[config.mk]
export PLATFORM = asap7
export DESIGN_NAME = lane_merge2
export DESIGN_NICKNAME = d
export VERILOG_FILES = /design/src/rtl/lane_merge2.sv
export SDC_FILE = /design/constraint.sdc
export NUM_CORES = 1
export LEC_CHECK = 0
export CAP_MARGIN = 20
export CORE_UTILIZATION = 55
export CORNER = TC
export DETAILED_ROUTE_END_ITERATION = 8
export DONT_BUFFER_PORTS = 1
export PLACE_DENSITY = 0.81
export SYNTH_ARGS = -nofsm -noshare
export SYNTH_HDL_FRONTEND = slang
export SYNTH_SLANG_ARGS = --single-unit
[constraint.sdc]
# times in ps, capacitances in fF
create_clock -name i_clk -period 460 [get_ports i_clk]
set_input_delay 92 -clock i_clk [delete_from_list [all_inputs] [get_ports i_clk]]
set_output_delay 92 -clock i_clk [all_outputs]
set_load 5 [all_outputs]
[src/rtl/lane_merge2.sv]
// Two-lane merge: each valid/ready lane is buffered in its own FIFO, then the
// lanes are merged round-robin onto one registered, source-tagged output.
module lane_merge2 #(
    parameter int DW    = 8,
    parameter int DEPTH = 4
) (
    input  logic                       i_clk,
    input  logic                       i_rst,
    input  logic [DW-1:0]              i_sig_dat_i0,
    input  logic                       i_sig_vld_i0,
    output logic                       o_sig_rdy_i0,
    input  logic [DW-1:0]              i_sig_dat_i1,
    input  logic                       i_sig_vld_i1,
    output logic                       o_sig_rdy_i1,
    output logic [DW-1:0]              o_sig_dat,
    output logic                       o_sig_src,
    output logic                       o_sig_vld,
    input  logic                       i_sig_rdy,
    output logic [$clog2(DEPTH):0]     o_cnt_i0,
    output logic [$clog2(DEPTH):0]     o_cnt_i1
);

    localparam int AW = $clog2(DEPTH);
    localparam int CW = AW + 1;
    localparam logic [CW-1:0] FULL = CW'(DEPTH);

    logic [DW-1:0] mem_p0 [2][DEPTH];
    logic [AW-1:0] wp_p0  [2];
    logic [AW-1:0] rp_p0  [2];
    logic [CW-1:0] cnt_p0 [2];
    logic [DW-1:0] din    [2];
    logic [1:0]    vin;
    logic [1:0]    rdy;
    logic [1:0]    ne;
    logic [1:0]    push;
    logic [1:0]    pop;
    logic          load;
    logic          gnt;
    logic          last_gnt;
    logic [DW-1:0] head;

    logic [DW-1:0] dat_p1;
    logic          src_p1;
    logic          vld_p1;

    assign din[0] = i_sig_dat_i0;
    assign din[1] = i_sig_dat_i1;
    assign vin    = {i_sig_vld_i1, i_sig_vld_i0};

    always_comb begin
        rdy  = '0;
        ne   = '0;
        push = '0;
        for (int n = 0; n < 2; n++) begin
            rdy[n]  = (cnt_p0[n] != FULL);
            ne[n]   = (cnt_p0[n] != '0);
            push[n] = vin[n] && rdy[n];
        end
    end

    // Lane 1 wins only when lane 0 is empty or lane 0 was served last.
    assign load   = (!vld_p1 || i_sig_rdy) && (ne[0] || ne[1]);
    assign gnt    = ne[1] && (!ne[0] || !last_gnt);
    assign pop[0] = load && !gnt;
    assign pop[1] = load && gnt;
    assign head   = mem_p0[gnt][rp_p0[gnt]];

    // Stage p0: per-lane FIFOs
    always_ff @(posedge i_clk) begin
        if (i_rst) begin
            for (int n = 0; n < 2; n++) begin
                wp_p0[n]  <= '0;
                rp_p0[n]  <= '0;
                cnt_p0[n] <= '0;
            end
        end else begin
            for (int n = 0; n < 2; n++) begin
                if (push[n]) wp_p0[n] <= wp_p0[n] + 1'b1;
                if (pop[n])  rp_p0[n] <= rp_p0[n] + 1'b1;
                cnt_p0[n] <= cnt_p0[n] + CW'(push[n]) - CW'(pop[n]);
            end
        end
    end

    always_ff @(posedge i_clk) begin
        for (int n = 0; n < 2; n++) begin
            if (push[n]) mem_p0[n][wp_p0[n]] <= din[n];
        end
    end

    // Stage p1: registered merged output
    always_ff @(posedge i_clk) begin
        if (i_rst) begin
            dat_p1   <= '0;
            src_p1   <= 1'b0;
            vld_p1   <= 1'b0;
            last_gnt <= 1'b1;
        end else if (load) begin
            dat_p1   <= head;
            src_p1   <= gnt;
            vld_p1   <= 1'b1;
            last_gnt <= gnt;
        end else if (i_sig_rdy) begin
            vld_p1   <= 1'b0;
        end
    end

    assign o_sig_dat    = dat_p1;
    assign o_sig_src    = src_p1;
    assign o_sig_vld    = vld_p1;
    assign o_sig_rdy_i0 = rdy[0];
    assign o_sig_rdy_i1 = rdy[1];
    assign o_cnt_i0     = cnt_p0[0];
    assign o_cnt_i1     = cnt_p0[1];

endmodule

* Yosys cells after proc, flatten, opt, wreduce, memory -nomap -nowiden *
Memories as Yosys holds them, arrays and structs flattened.
Cells that the tools add are included.

storage, ports and cells
  bits in registers = 11
  bits in writable memories = 78
  input bits = 21
  output and inout port bits = 18
  word-level logic and storage cells = 82
  memories kept = 4

memories
  name    depth  width  rd ports  clocked after memory_dff  wr ports  RTL line  RTL
  mem_p0  2      32     1         0                         2         27        logic [DW-1:0] mem_p0 [2][DEPTH];
  cnt_p0  2      3      2         0                         2         30        logic [CW-1:0] cnt_p0 [2];
  rp_p0   2      2      3         0                         2         29        logic [AW-1:0] rp_p0 [2];
  wp_p0   2      2      2         0                         2         28        logic [AW-1:0] wp_p0 [2];

operators by class
  $add $sub $neg = 8
  $lt $le $gt $ge = 5
  equal/unequal tests = 2
  multiplexer cells = 32
  bitwise gates (word level) = 9
  reduce and logical (&&, ||, !) cells = 18

operator list
  operator             number
  $mux 32              2
  $demux 8 s2          2
  $mux 8               4
  $mux 1               17
  $bmux 8 s2           1
  $ge 3x3->1 const B   3
  $not 2->3            3
  $add 2x1->2 const B  4
  $logic_and 1x1->1    8
  $mux 2               4
  $add 3x1->3          2
  $lt 3x1->1 const B   2
  $mux 3               2
  $ne 3x3->1 const B   2
  $or 1x1->1           6
  $reduce_bool 3->1    2
  $sub 3x1->3          2
  $logic_not 1->1      4
  $logic_or 1x1->1     3
  $reduce_bool 2->1    1

* Depth between registers and ports, before layout *
  depth in word-level cells = 10
  depth in mapped cells = 9
  mapped depth without buffers = 8

* Least setup slack after synthesis *
No wires, ideal clock.

  path type = reg2reg
  start = memory cnt_p0[0][4] in the netlist's numbering
  end = memory cnt_p0[0][5] in the netlist's numbering
  setup time = 17.2 ps
  arrival = 343.0 ps
  required time = 442.8 ps
  setup slack = 99.8 ps
  cell stages (with the launch flop) = 9
  path buffers = 0
  period minus slack after synthesis = 360.2 ps
  cell sequence = DFFHQNx1 -> NAND3x2 -> AND3x1 -> XNOR2x2 -> AND2x2 -> FAx1 -> XNOR2x2 -> XNOR2x2 -> AND2x2

RTL lines
  element             RTL line
  start: declaration  30

==> results.md <==
* Drt first-iter violations at 40
* Largest net degree at the start of global routing at 26
* Simple logic cell fraction of the synthesized area at 23.1%
* Synth cell types at 32
* Max Freq at 2.49 GHz
* Sequential-to-total area share from yosys stat at 42.4%
* Count of pins on the block boundary at 39
* Total CTS buffers at 9
* Cell Chain, Critical Path: NAND3x2, AND3x1, XNOR2x2, AND2x2, FAx1, XNOR2x2, XNOR2x2, AND2x2
* Final #Nets at 462
* Dominant cell type by area after synthesis: DFFHQNx1
* Clock slew at the register clock pins of the worst setup and hold paths at 43 ps
* Flip-flop and latch count after synthesis at 89
* Sinks on the clock net at 89
* Weighted congestion reported at the end of routability-driven placement at 0.540
* M3 routed WL at 471 µm
* Combinational family with the most area after synthesis: simple AND/OR/NAND/NOR gates
* Full die area at 158 µm²
* Total Negative Setup Slacks at 0 ps
* DRC viols at 0
* Hold Vio Cnt, Final at 0
* Total setup buffers inserted after CTS at 0
* Gate Count Post-Synth at 458
* Crit path launch type: register
* DRT M2 WL at 386 µm
* Xor/xnor cell area share of the yosys netlist at 3.17%
* RSZ-0062 raised after global routing: false
* Detail-routed net length per standard cell at 1.88 µm
* Vias per inst at 7.07
* Category of cells accounting for the largest share of critical-path delay: simple AND/OR/NAND/NOR gates
* Clock root buffer master: BUFx2
* Number of optimization iterations in the first detailed-route pass at 4
* CTS-repair resized insts at 0
* Final setup vio count at 0
* Total grt overflow at 0
* Count of antenna diodes in the layout at 0
* Most frequent cells after synthesis: DFFHQNx1 (89), AO21x1 (83), NOR2x1 (58)
* Number of warnings issued by yosys at 1
* Cell mode on critical path: XNOR2x2
* Slowest cell on crit path: DFFHQNx1
* Area growth from synthesis to final layout at 1.43%
* Number of placement rows at 38
* Maximum resistive drop on vdd at 0.00733 V
* Avg Inst Size Synth at 0.134 µm²
* Number of antenna-violating nets in the routed design at 0
* Main synth FF type: DFFHQNx1
* Crit path max fanout at 15
* Power Density at 20000 nW/µm²
* Floorplan die height at 12.6 µm
* Arrival time at the worst endpoint at 462 ps
* Dpl cell area at 60.3 µm²
* Post-detailed-placement half-perimeter wirelength at 700 µm
* H-tree level count at 3
* Clock network latency to the later pin of the worst-skew pair at 68 ps
* Final Instance Area at 62.1 µm²
* Number of non-filler instances in the completed layout at 519
* CTS tree: built
* First-pass GRT wire length at 1.58 mm
* Type of the most critical hold path: input port to register
* Setup Crit Path Kind: register to register
* Aggregate routed wire length at 977 µm
* Crit. End Element: register
* Max capacitance violation total at 0
* Fraction of the mapped netlist area in compound gates at 22.6%
* Data required time at the worst endpoint at 521 ps
* Cells after DPL at 504
* Static leakage power at 0.0467 µW
* Starting utilization of the core area at 57.0%
* Most common cell in the synthesized netlist: DFFHQNx1
* Final Critical Period at 402 ps
* Top post-synthesis cells by area: DFFHQNx1 (42%), AO21x1 (12%), NOR2x1 (8.3%)
* Highest routed metal layer: M5
* Share of final-layout standard cells stronger than drive strength 1 at 22.6%
* Result of the run: completed
* Tot GR Track Use at 7.61%
* Worst slew margin relative to its limit at 53.7%
* Slew at the pin with the worst max-slew slack at 148 ps
* Critical path buffers and inverters at 0
* Summed instance area of the synthesized netlist at 61.2 µm²
* Count of pins over their slew limit at 0
* IO Port Bufs at 0
* Finished Core Util at 57.8%
* Core region area at 107 µm²
* Fraction of registers with async set/reset at 0%
* Hold Buf Count CTS at 0
* Floorplan die width at 12.6 µm
* Top cell type's share of synthesized area at 42.4%
* Routed via count at 3670
* Adder-Cell Fraction of Synth Area at 0.667%
* Via count of the first global-routing pass at 3417
* Total length of routed M4 wires at 90 µm
* Number of buffers on the longest clock path at 2
* Setup clock skew after layout at 7.37 ps
* Net count after synthesis at 481
* CP max stage delay at 89 ps
* Ratio of final minimum period to clock period at 87.3%
-- cell usage in the layout (no fill, tap or decap), drive strengths merged --
master	Yosys	final
XNOR2	9	9
AND3	13	13
AO21	83	83
INV	38	38
NOR2	59	59
OA21	14	14
BUF	32	17
OAI21	1	1
AOI211	1	1
AND4	12	12
OR2	5	5
OR3	3	3
FA	2	2
OA211	14	14
OR4	1	1
AOI221	7	7
AO31	1	1
NAND3	4	4
AND2	35	35
XOR2	3	3
NAND2	21	21
DFFHQN	89	89
AOI21	2	2
AO221	9	9
-- worst paths after layout --
check | start | to | slack, ps | cells after the start
setup / recovery | cnt_p0[0][4] | cnt_p0[0][5] | 58 | 8
hold reg to reg | mem_p0[0][7] | mem_p0[0][7] | 52 | 1
setup reg to reg | cnt_p0[0][4] | cnt_p0[0][5] | 58 | 8
hold / removal | i_rst | cnt_p0[0][4] | 12 | 1
-- state kept, by name, summed over array words and instances, names as in the netlist --
register	count
cnt_p0	6
last_gnt	1
mem_p0	64
o_sig_dat	8
o_sig_src	1
o_sig_vld	1
rp_p0	4
wp_p0	4
-- where the power goes --
group          switching, µW  internal (µW)
combinational            297            311
sequential              77.1            417
clock                   73.4           67.4
total                    448            796
-- cell families after synthesis --
family	after synthesis
AOI/OAI and AO/OA	132
DFF	89
buffers and inverters	70
xor gates and xnor gates	12
adders and majority gates	2
and+or+nand+nor	153
-- worst reg2reg max path: cells and delay by family, from the launching register on --
family                     cells  stage delay (ps)
and+or+nand+nor                4              163
xor gates and xnor gates       3              118
DFF                            1               89
adders and majority gates      1               25
-- stage by stage --
step	power [µW]	hold WS, ps	worst slack, ps
floorplan	1090	50.7	99.8
global placement	1110	53.7	69.6
detailed placement	1110	53.5	58.5
CTS	1250	9.35	58.9
global route	1280	5.85	51.3
finish	1240	12.3	58.5
-- metal layers --
layer	GRT usage, %	up-vias
M1	-	1487
M2	16.8	1964
M3	15.0	188
M4	2.95	31
M5	2.46	0
M6	0	0
M7	0	-
-- final cells by class --
type                       count  area, µm²
inverter                      38       1.66
multi-input combinational    299       30.3
fill                         530       45.4
clock buffer                  15       1.76
sequential                    89       26.0
timing repair buffer           2      0.175
tap                           76       2.22
(Power assumes the default switching activity.)
